==> src/rtl/lsu_pkg.sv <==
// Shared encodings for the multi-lane load/store unit: FSM state codes,
// default compute-unit phase values and the lane-pointer width helper.
package lsu_pkg;

  localparam logic [1:0] LSU_IDLE       = 2'd0;
  localparam logic [1:0] LSU_REQUESTING = 2'd1;
  localparam logic [1:0] LSU_WAITING    = 2'd2;
  localparam logic [1:0] LSU_DONE       = 2'd3;

  localparam logic [3:0] CU_REQUEST_DEFAULT = 4'b0011;
  localparam logic [3:0] CU_UPDATE_DEFAULT  = 4'b0110;

  // A single-lane build still needs a one-bit pointer.
  function automatic int lane_ptr_w(input int lanes);
    return (lanes > 1) ? $clog2(lanes) : 1;
  endfunction

endpackage

==> src/rtl/lsu_next_lane.sv <==
// Lane scanner: lowest set mask bit strictly above ptr, or the lowest set
// bit overall when first is high.
module lsu_next_lane
  import lsu_pkg::*;
#(
  parameter int NUM_LANES = 4,
  parameter int PTR_W     = lane_ptr_w(NUM_LANES)
) (
  input  logic [NUM_LANES-1:0] mask,
  input  logic [PTR_W-1:0]     ptr,
  input  logic                 first,
  output logic [PTR_W-1:0]     next,
  output logic                 found
);

  // Scanning downward lets the lowest qualifying lane win.
  always_comb begin
    next  = '0;
    found = 1'b0;
    for (int i = NUM_LANES - 1; i >= 0; i--) begin
      if (mask[i] && (first || (i > int'(ptr)))) begin
        next  = PTR_W'(i);
        found = 1'b1;
      end
    end
  end

endmodule

==> src/rtl/lsu_multilane.sv <==
// Multi-lane load/store unit: captures per-lane operands under a lane mask and
// serialises one memory transaction per active lane over shared ports.
module lsu_multilane
  import lsu_pkg::*;
#(
  parameter int         DATA_ADDR_WIDTH = 8,
  parameter int         DATA_WIDTH      = 16,
  parameter int         NUM_LANES       = 4,
  parameter logic [3:0] CU_REQUEST      = CU_REQUEST_DEFAULT,
  parameter logic [3:0] CU_UPDATE       = CU_UPDATE_DEFAULT
) (
  input  logic                            clk,
  input  logic                            reset,
  input  logic [3:0]                      cu_state,
  input  logic                            lsu_en,
  input  logic [NUM_LANES-1:0]            lane_mask,
  input  logic                            mem_ren,
  input  logic                            mem_wen,
  input  logic [NUM_LANES*16-1:0]         rs1,
  input  logic [NUM_LANES*16-1:0]         rs2,
  output logic [NUM_LANES*DATA_WIDTH-1:0] lsu_data_out,
  output logic [1:0]                      lsu_state,
  output logic                            lsu_err,
  input  logic                            read_req_rdy,
  output logic [DATA_ADDR_WIDTH-1:0]      read_req_addr,
  output logic                            read_req_addr_val,
  output logic                            read_resp_rdy,
  input  logic [DATA_WIDTH-1:0]           read_resp_data,
  input  logic                            read_resp_data_val,
  input  logic                            write_req_rdy,
  output logic [DATA_ADDR_WIDTH-1:0]      write_req_addr,
  output logic [DATA_WIDTH-1:0]           write_req_data,
  output logic                            write_req_val,
  input  logic                            write_resp_val
);

  localparam int PTR_W = lane_ptr_w(NUM_LANES);

  logic [1:0]                 state, state_nxt;
  logic [PTR_W-1:0]           ptr, lane_nxt;
  logic                       lane_found, op_load, err;
  logic [NUM_LANES-1:0]       mask_q, scan_mask;
  logic [DATA_ADDR_WIDTH-1:0] addr_q   [NUM_LANES];
  logic [15:0]                store_q  [NUM_LANES];
  logic [DATA_WIDTH-1:0]      result_q [NUM_LANES];
  logic                       in_idle, capture_req, op_legal, req_accept, resp_done;
  logic                       unused_rs1;

  // Only the low DATA_ADDR_WIDTH bits of each rs1 lane form the address.
  assign unused_rs1 = ^rs1;

  assign in_idle     = (state == LSU_IDLE);
  assign capture_req = in_idle && lsu_en && (cu_state == CU_REQUEST);
  assign op_legal    = mem_ren ^ mem_wen;
  assign scan_mask   = in_idle ? lane_mask : mask_q;
  assign req_accept  = (state == LSU_REQUESTING) && (op_load ? read_req_rdy : write_req_rdy);
  assign resp_done   = (state == LSU_WAITING) && (op_load ? read_resp_data_val : write_resp_val);

  lsu_next_lane #(.NUM_LANES(NUM_LANES), .PTR_W(PTR_W)) u_next_lane (
    .mask  (scan_mask),
    .ptr   (ptr),
    .first (in_idle),
    .next  (lane_nxt),
    .found (lane_found)
  );

  always_ff @(posedge clk) begin
    if (reset) state <= LSU_IDLE;
    else       state <= state_nxt;
  end

  always_comb begin
    state_nxt = state;
    case (state)
      LSU_IDLE:       if (capture_req && op_legal) state_nxt = lane_found ? LSU_REQUESTING : LSU_DONE;
      LSU_REQUESTING: if (req_accept) state_nxt = LSU_WAITING;
      LSU_WAITING:    if (resp_done) state_nxt = lane_found ? LSU_REQUESTING : LSU_DONE;
      LSU_DONE:       if (cu_state == CU_UPDATE) state_nxt = LSU_IDLE;
      default:        state_nxt = LSU_IDLE;
    endcase
  end

  // Capture, lane pointer and per-lane result registers.
  always_ff @(posedge clk) begin
    if (reset) begin
      ptr     <= '0;
      op_load <= 1'b0;
      mask_q  <= '0;
      err     <= 1'b0;
      for (int i = 0; i < NUM_LANES; i++) begin
        addr_q[i]   <= '0;
        store_q[i]  <= '0;
        result_q[i] <= '0;
      end
    end else begin
      err <= capture_req && mem_ren && mem_wen;
      if (capture_req && op_legal) begin
        op_load <= mem_ren;
        mask_q  <= lane_mask;
        ptr     <= lane_nxt;
        for (int i = 0; i < NUM_LANES; i++) begin
          addr_q[i]  <= rs1[16*i +: DATA_ADDR_WIDTH];
          store_q[i] <= rs2[16*i +: 16];
        end
      end
      if (resp_done) begin
        if (op_load) result_q[ptr] <= read_resp_data;
        if (lane_found) ptr <= lane_nxt;
      end
    end
  end

  always_comb begin
    read_req_addr_val = 1'b0;
    write_req_val     = 1'b0;
    read_resp_rdy     = 1'b0;
    case (state)
      LSU_REQUESTING: begin
        read_req_addr_val = op_load;
        write_req_val     = !op_load;
      end
      LSU_WAITING: read_resp_rdy = op_load;
      default: ;
    endcase
  end

  assign lsu_state      = state;
  assign lsu_err        = err;
  assign read_req_addr  = addr_q[ptr];
  assign write_req_addr = addr_q[ptr];
  assign write_req_data = DATA_WIDTH'(store_q[ptr]);

  for (genvar g = 0; g < NUM_LANES; g++) begin : g_out
    assign lsu_data_out[g*DATA_WIDTH +: DATA_WIDTH] = result_q[g];
  end

endmodule

==> config.mk <==
export PLATFORM = asap7
export DESIGN_NAME = lsu_multilane
export DESIGN_NICKNAME = d
export VERILOG_FILES = /design/src/rtl/lsu_pkg.sv /design/src/rtl/lsu_next_lane.sv /design/src/rtl/lsu_multilane.sv
export SDC_FILE = /design/constraint.sdc
export NUM_CORES = 1
export LEC_CHECK = 0
export BUFFER_PORTS_ARGS = -buffer_cell BUFx2_ASAP7_75t_R
export CORE_AREA = 1.5 1.5 21 21.2
export CORNER = WC
export CTS_CLUSTER_SIZE = 20
export DETAILED_ROUTE_END_ITERATION = 7
export DIE_AREA = 0 0 22.5 22.7
export PLACE_DENSITY_LB_ADDON = 0.12
export SLEW_MARGIN = 40
export SYNTH_ARGS = -nofsm -noshare
export SYNTH_HDL_FRONTEND = slang
export SYNTH_SLANG_ARGS = --single-unit
==> constraint.sdc <==
# times in ps, capacitances in fF
create_clock -name clk -period 720 [get_ports clk]
set_input_delay 36 -clock clk [delete_from_list [all_inputs] [get_ports clk]]
set_output_delay 36 -clock clk [all_outputs]
set_load 1 [all_outputs]
After elaboration in Yosys (flattened, before gate mapping)
Memory sizes are Yosys's and may differ from the RTL's. A register that Yosys moved wholly into a read port is not among the register bits.
Index checks and enable logic that the tools add are counted.
{"block": "word_totals", "ff_bits": 10, "in_bits": 161, "latchBits": 0, "ramBits": 160, "mem_count": 3, "output_inout_bits": 102, "rom_bits": 0, "wordCells": 92}
{"block": "classes", "n_reduce_logical": 18, "mux": 45, "multipliers": 0, "n_addsub": 0, "n_shift": 0, "div": 0, "order_cmp": 3, "eq_ne": 9, "bitwise": 9}
{"name": "result_q", "words": 4, "width": 16, "read_ports": 4, "rd_clocked_by_memory_dff": 0, "wr": 4, "line": "lsu_multilane.sv:45", "text": "logic [DATA_WIDTH-1:0] result_q [NUM_LANES];"}
{"name": "store_q", "words": 4, "width": 16, "read_ports": 1, "rd_clocked_by_memory_dff": 1, "wr": 4, "line": "lsu_multilane.sv:44", "text": "logic [15:0] store_q [NUM_LANES];"}
{"name": "addr_q", "words": 4, "width": 8, "read_ports": 1, "rd_clocked_by_memory_dff": 1, "wr": 4, "line": "lsu_multilane.sv:43", "text": "logic [DATA_ADDR_WIDTH-1:0] addr_q [NUM_LANES];"}
{"op": "two-way mux 16 bit", "count": 5}
{"op": "two-way mux 8 bit", "count": 4}
{"op": "two-way mux 2 bit", "count": 15}
{"op": "two-way mux 1 bit", "count": 19}
{"op": "OR reduction 16 bit", "count": 1}
{"op": "logical AND 1 bit", "count": 11}
{"op": "bitwise OR 1 bit", "count": 8}
{"op": "one-hot mux 2 bit (4 select lines)", "count": 1}
{"op": "!= test 2 bit (second input constant)", "count": 3}
{"op": "== test 2 bit (second input constant)", "count": 2}
{"op": "== test 4 x 2 -> 1 bit (second input constant)", "count": 1}
{"op": "== test 4 x 3 -> 1 bit (second input constant)", "count": 1}
{"op": "> comparator 2 bit (first input constant)", "count": 2}
{"op": "two-way mux 4 bit", "count": 1}
{"op": "AND reduction 4 bit", "count": 1}
{"op": "logical OR 1 bit", "count": 3}
{"op": "== test 2 x 1 -> 1 bit (second input constant)", "count": 1}
{"op": "> comparator 1 x 2 -> 1 bit (first input constant)", "count": 1}
{"op": "logical NOT 2 bit", "count": 1}
{"op": "!= test 2 x 1 -> 1 bit (second input constant)", "count": 1}
{"op": "logical NOT 1 bit", "count": 1}
{"op": "bitwise XOR 1 bit", "count": 1}

Longest topological paths before layout
Gate-level depths: netlist of the first run.
{"block": "depth", "ltp_word": 11, "ltp_mapped": 9, "depth_no_buf": 6}

Cells and area by module
From an unflattened synthesis of the first run, not the netlist that was laid out.
{"block": "unflattened", "hier_cells": 847, "hier_area_um2": 112.120}
{"mod": "lsu_multilane", "cells_per_inst": 827, "instances": 1, "area_each_um2": 110.312, "seq_area_each_um2": 49.572}
{"mod": "lsu_next_lane", "cells_per_inst": 20, "instances": 1, "area_each_um2": 1.808, "seq_area_each_um2": 0.000}

Least setup slack after synthesis of the first run
Ideal clock, no wire load.
{"block": "synth_timing", "path_kind": "register to register", "start": "reg state[1] (netlist: lsu_state[1])", "end": "reg op_load", "setup_ps": 8.2, "setup_slack_ps": 308.2, "stages_incl_launch_ff": 8, "t_arrival_ps": 403.6, "n_path_buf": 3, "path_cell_list": "DFFHQNx1 > BUFx12f > NAND2x2 > OR5x1 > AND2x6 > BUFx12f > AO32x1 > BUFx3"}
{"block": "synth_via", "elab_chain_len": 4}
{"element": "from (decl)", "line": "lsu_multilane.sv:39", "text": "logic [1:0] state, state_nxt;"}
{"element": "from (signal assigned)", "line": "lsu_multilane.sv:69", "text": "else state <= state_nxt;"}
{"element": "logical NOT 2 bit", "line": "lsu_multilane.sv:52", "text": "assign in_idle = (state == LSU_IDLE);"}
{"element": "logical AND 1 bit (2 in series)", "line": "lsu_multilane.sv:53", "text": "assign capture_req = in_idle && lsu_en && (cu_state == CU_REQUEST);"}
{"element": "logical AND 1 bit", "line": "lsu_multilane.sv:97", "text": "if (capture_req && op_legal) begin"}
{"element": "to (signal assigned)", "line": "lsu_multilane.sv:98", "text": "op_load <= mem_ren;"}
{"element": "to (decl)", "line": "lsu_multilane.sv:41", "text": "logic lane_found, op_load, err;"}
No other way between the ends.
A chain may end at the register's enable or synchronous reset.

==> run_results.csv, run 1 <==
group,metric,value,unit
clock_tree,cts_buffers,17,
clock_tree,clock-root-buffer,"BUFx4",
final_layout,layout-drive-gt1-share,0.522,
route,first_pass_iters,4,
clock_tree,clk_pin_slew,24,ps
timing,setup_viol,0,
timing,whs,17.7,ps
synthesis,synth_warnings,1,
final_layout,finish.utilization,0.413,
timing,max_slew_margin,0.438,
final_layout,diodes,0,
placed_design,place.gp.congestion,0.533,
min_path,worstHoldStart,"reset",
synthesis,yosysMostFrequentCell,"INVx1",
grt,busiest_layer,"M2",
final_layout,area.growth.synth_to_final,33.8,%
placed_design,hpwl,2.14,mm
final_layout,fin_nets,1561,
timing,min_period_over_period,0.895,
synthesis,synth_area_per_cell,0.123,um2
setup_path,critPathKind,"register to output pin",
floorplanning,coreArea,378,um2
timing,fin_setup_tns,0,ps
timing,slew_viol_final,0,
route,ant_nets,0,
synthesis,synth_top_area_frac,0.422,
setup_path,slowest_stage,"DFFHQNx3",
timing,finalClockSkew,7.61,ps
timing,tightest_slew,180,ps
floorplanning,rows,72,
floorplanning,die_h,22.7,um
setup_path,critPathTopFamily,"buffers and inverters",
power_and_ir_drop,p_per_area,2960,nW/um2
grt,grt_max_degree,102,
setup_path,end_kind,"output pin",
clock_tree,post_cts_resized,0,
route,wire_per_inst,2.13,um
synthesis,synth.area.top_cells,"DFFHQNx1, AO32x1, BUFx3",
timing,fin_crit,644,ps
min_path,min_to,"ptr[1]",
floorplanning,start_util,0.309,
route,routed-wl-m4,261,um
setup_path,r2r_end,"store_q[3][9]",
synthesis,synthFlopType,"DFFHQNx1",
grt,grt_util_m2,0.169,
synthesis,ys_seq_area_frac,0.422,
grt,grt_pass1_wl,4.78,mm
setup_path,start_kind,"register",
floorplanning,fp.dieArea,511,um2
setup_path,worst_ep_required_time,684,ps
clock_tree,max-clock-path-buffers,2,
clock_tree,htreeDepth,4,
setup_path,cpPeakStageDelay,171,ps
power_and_ir_drop,leakagePower,2310,nW
setup_path,r2r_cells,7,
setup_path,cp.buffers_inverters,4,
floorplanning,fp.dieW,22.5,um
route,drt-m2-wl,1.38,mm
route,via_per_inst,6.33,
grt,use_m4,0.0299,
min_path,hp-class,"primary input to register",
power_and_ir_drop,worst_ir_drop_vdd,1300,uV
route,drt_iter0_drc,186,
min_path,worstHoldPathCells,3,
timing,rsz0062_at_grt,"false",
synthesis,synth_cell_type_count,29,
placed_design,place_inst,1145,
grt,grt_overflow,0,
clock_tree,cts_sinks,169,
placed_design,port_buffers,230,
setup_path,r2r_slack,168,ps
setup_path,critical_path.max_fanout,31,
timing,hold_viol,0,
route,drc,0,
flow_run,maxCapViolCount,0,
setup_path,crit_path_frequent_cell,"BUFx16f",
timing,fmax,1550,MHz
grt,grt.m3_usage,0.140,
final_layout,stdcell_count,1555,
synthesis,async_flop_share,0,
synthesis,yosysTopAreaCell,"DFFHQNx1",
run_status,status,"completed",
synthesis,synth_seq_cells,169,
clock_tree,cts_tree,"done",
route,wl_m3,1.52,mm
setup_path,arrival,608,ps
synthesis,synth.cell_area,117,um2
setup_path,rr_startpoint,"lsu_state[1]",
synthesis,syn_inst,950,
grt,grt_pass1_vias,8750,
setup_path,crit_path_cell_trace,"BUFx6f > BUFx16f > BUFx16f > OA211x2 > AO21x1 > BUFx2",
route,drt-total-wl,3.31,mm
clock_tree,clock_latency,127,ps
route,vias,9849,
synthesis,syn_nets,1111,
floorplanning,ios,263,
synthesis,synth_common_cells,"INVx1, DFFHQNx1, AO32x1, BUFx3, BUFx2",
grt,grt_use_total,0.0747,
[layer usage]
| metal | vias to the layer above | part of all wire |
|---|---|---|
| M6 | 0 | 0 |
| M3 | 470 | 0.46 |
| M5 | 0 | 0.046 |
| M4 | 127 | 0.079 |
| M7 | - | 0 |
| M2 | 5227 | 0.42 |
| M1 | 4025 | - |
[how the worst max path moves through the flow]
stage,from,end,slack (ps),depth (start not counted)
floorplan,lsu_state[1],op_load,308,7
finish,ptr[0],write_req_data[14],76,6
global placement,reset,result_q[3][10],180,6
global route,ptr[0],write_req_data[14],52,7
CTS,ptr[0],write_req_data[3],96,5
detailed placement,reset,result_q[3][10],180,6
[cells in the final DEF, fill, tap and decap left out, drive strengths merged]
cell / n
AND2: 4
AND3: 6
AND5: 3
AO21: 68
AO32: 149
AOI21: 2
AOI211: 1
BUF: 656
DFFHQN: 169
INV: 198
NAND2: 33
NOR2: 27
OA21: 35
OA211: 26
OA22: 1
OAI21: 4
OR2: 2
OR3: 19
OR4: 6
OR5: 1
XOR2: 1
[state kept, by name, summed over array words and instances (netlist names)]
| register | cells |
|---|---|
| result_q | 64 |
| ptr | 2 |
| lsu_state | 2 |
| op_load | 1 |
| mask_q | 3 |
| addr_q | 32 |
| store_q | 64 |
| lsu_err | 1 |
[where the power goes]
| group | switching, W | leakage [nW] | total (W) | internal (W) |
|---|---|---|---|---|
| Clock | 0.0000819 | 104 | 0.000192 | 0.000110 |
| Sequential | 0.000000709 | 425 | 0.000222 | 0.000221 |
| Combinational | 0.0000191 | 1780 | 0.0000484 | 0.0000275 |
[worst register-to-register path, stage delays in order (launching register included)]
cell and delay, ps:
DFFHQNx1 150, NAND2x2 36, OR5x1 103, AND2x6 60
BUFx16f 44, BUFx16f 46, AO32x1 76, BUFx2 30
[final cells by class]
cell class,count,area [um2]
timing repair buffer,630,48.4
fill,2095,222
tap,144,4.20
clock inverter,4,0.321
sequential,169,49.3
inverter,194,8.59
multi-input combinational,388,40.3
clock buffer,26,4.87
[kinds of logic (layout without fill, tap and decap cells)]
| logic type | Yosys count | after routing | share of synthesized area |
|---|---|---|---|
| DFF | 169 | 169 | 0.422 |
| xor gates and xnor gates | 1 | 1 | 0.00150 |
| AOI/OAI and AO/OA | 286 | 286 | 0.265 |
| and+or+nand+nor | 101 | 101 | 0.0790 |
| buffers and inverters | 393 | 854 | 0.232 |
[per-stage QoR]
step / worst slack [ps] / cell area [um2] / power [W]
final: 75.7 / 156 / 0.000462
after global routing: 52.3 / 156 / 0.000475
after CTS: 95.9 / 145 / 0.000459
after floorplan: 308 / 117 / 0.000247
after detailed placement: 180 / 122 / 0.000258
after global placement: 180 / 120 / 0.000255
[timing repair]
action | CTS | global route
setup buffers | 0 | 0
hold endpoints to repair | 168 | 90
setup endpoints to repair | 0 | 0
hold buffers | 237 | 137
Note: power is estimated with default switching activity, not from simulation.
==> run 2: changes to the inputs <==
--- a/config.mk
+++ b/config.mk
@@ -12,6 +12,7 @@
 export DETAILED_ROUTE_END_ITERATION = 7
 export DIE_AREA = 0 0 22.5 22.7
 export PLACE_DENSITY_LB_ADDON = 0.12
+export RECOVER_POWER = 50
 export SLEW_MARGIN = 40
 export SYNTH_ARGS = -nofsm -noshare
 export SYNTH_HDL_FRONTEND = slang
==> run_results.csv, run 2 (synthesis gave the netlist of run 1 again) <==
group,metric,value,unit
timing,hold_viol,0,
floorplanning,fp.dieW,22.5,um
final_layout,final_common_cell,"BUFx2",
power_and_ir_drop,finalPower,0.000462,W
clock_tree,clock-root-buffer,"BUFx4",
floorplanning,rows,72,
setup_path,end_kind,"output pin",
clock_tree,max-clock-path-buffers,2,
timing,slew_viol_final,0,
timing,finalClockSkew,7.62,ps
final_layout,area.growth.synth_to_final,33.4,%
floorplanning,die_h,22.7,um
final_layout,nFillCells,2097,
setup_path,crit_path_cell_trace,"BUFx6f > BUFx16f > BUFx16f > OA211x2 > AO21x1 > BUFx2",
setup_path,cpPeakStageDelay,172,ps
power_and_ir_drop,seq_power_share,0.480,
final_layout,fin_nets,1561,
final_layout,finish.utilization,0.412,
route,drt_iter0_drc,189,
grt,grt_overflow,0,
grt,grt_max_degree,102,
clock_tree,cts_sinks,169,
clock_tree,clock_latency,127,ps
timing,min_period_over_period,0.895,
route,via_per_inst,6.32,
power_and_ir_drop,p_per_area,2970,nW/um2
setup_path,cp.buffers_inverters,4,
placed_design,hpwl,2.14,mm
setup_path,worst_ep_required_time,684,ps
route,drt-total-wl,3.30,mm
placed_design,place.gp.congestion,0.533,
placed_design,port_buffers,230,
clock_tree,htreeDepth,4,
final_layout,top_regs,"result_q x64, store_q x64, addr_q x32",
final_layout,layout-drive-gt1-share,0.520,
route,wire_per_inst,2.12,um
setup_path,critPathKind,"register to output pin",
timing,max_slew_margin,0.0181,
setup_path,arrival,609,ps
floorplanning,ios,263,
timing,fmax,1550,MHz
timing,tightest_slew,314,ps
timing,setup_viol,0,
clock_tree,cts_tree,"done",
setup_path,crit_path_frequent_cell,"BUFx16f",
timing,rsz0062_at_grt,"false",
run_status,status,"completed",
setup_path,slowest_stage,"DFFHQNx3",
final_layout,diodes,0,
timing,fin_setup_tns,0,ps
grt,grt_use_total,0.0747,
final_layout,layout_common_cells,"BUFx2, INVx1, DFFHQNx1, AO32x1, AO21x1",
setup_path,critical_path.max_fanout,31,
power_and_ir_drop,switchingPower,0.000102,W
route,drc,0,
clock_tree,clk_pin_slew,24,ps
timing,fin_crit,645,ps
route,vias,9830,
clock_tree,cts_setup_buffers,0,
setup_path,start_kind,"register",
route,ant_nets,0,
floorplanning,fp.dieArea,511,um2
min_path,hp-class,"primary input to register",
power_and_ir_drop,switching_share,0.220,
flow_run,maxCapViolCount,0,
floorplanning,coreArea,378,um2
power_and_ir_drop,clkPwrFrac,0.415,
floorplanning,start_util,0.309,
clock_tree,cts_buffers,17,
grt,grt_pass1_wl,4.78,mm
power_and_ir_drop,internal_power,0.000358,W
power_and_ir_drop,worst_ir_drop_vdd,1330,uV
setup_path,critPathTopFamily,"buffers and inverters",
route,first_pass_iters,4,
power_and_ir_drop,leakagePower,2290,nW
power_and_ir_drop,p_comb_frac,0.104,
grt,grt_pass1_vias,8750,
[run 2: power by group through the flow]
stage | Combinational, W | Sequential (W) | Clock, W
2_1_floorplan | 0.0000182 | 0.000229 | 0
4_1_cts | 0.0000409 | 0.000222 | 0.000196
3_3_place_gp | 0.0000255 | 0.000230 | 0
6_report | 0.0000482 | 0.000222 | 0.000192
5_1_grt | 0.0000509 | 0.000222 | 0.000203
3_5_place_dp | 0.0000285 | 0.000230 | 0
[run 2: repair_timing]
| item | 4_1_cts | 5_1_grt |
|---|---|---|
| resized for setup | 0 | 0 |
| hold buffers | 237 | 137 |
| endpoints found under the hold margin | 168 | 90 |
[run 2: through the flow]
| stage | area [um2] | instances | setup slack, ps | hold slack, ps |
|---|---|---|---|---|
| 3_3_place_gp | 120 | 1134 | 180 | 72.8 |
| 2_1_floorplan | 117 | 950 | 308 | 38.9 |
| 4_1_cts | 145 | 1412 | 95.9 | -61.8 |
| 5_1_grt | 156 | 1555 | 51.4 | 9.11 |
| 6_report | 156 | 1555 | 75.2 | 17.5 |
| 3_5_place_dp | 122 | 1145 | 180 | 72.9 |
[run 2: area by class of cell]
class,count,area [um2],area share
flip-flops and latches,169,49.3,0.317
inverters,194,8.59,0.0552
repair buffers,630,48.1,0.309
well taps,144,4.20,0.0270
clock inverters,4,0.321,0.00206
multi-input cells,388,40.2,0.258
clock buffers,26,4.87,0.0313
[run 2: routing by layer]
metal,track usage,up-vias,routed length [um]
M4,0.0299,127,262
M2,0.169,5209,1370
M6,0,0,0
M5,0.0278,0,151
M7,0,-,0
M3,0.140,469,1510
M1,-,4025,-
[run 2: worst reg2reg max path: stages (launching register included)]
cell      delay (ps)
DFFHQNx2          87
BUFx2            156
AND3x1           123
BUFx2             70
BUFx2             73
OR3x1             45
INVx1             12
AO21x1            32
[run 2: worst paths after layout]
kind | startpoint | end | slack (ps) | cells past startpoint
max | ptr[0] | write_req_data[14] | 75 | 6
min | reset | ptr[1] | 17 | 3
max reg2reg | ptr[1] | result_q[0][11] | 115 | 7
min reg2reg | result_q[0][2] | result_q[0][2] | 115 | 3
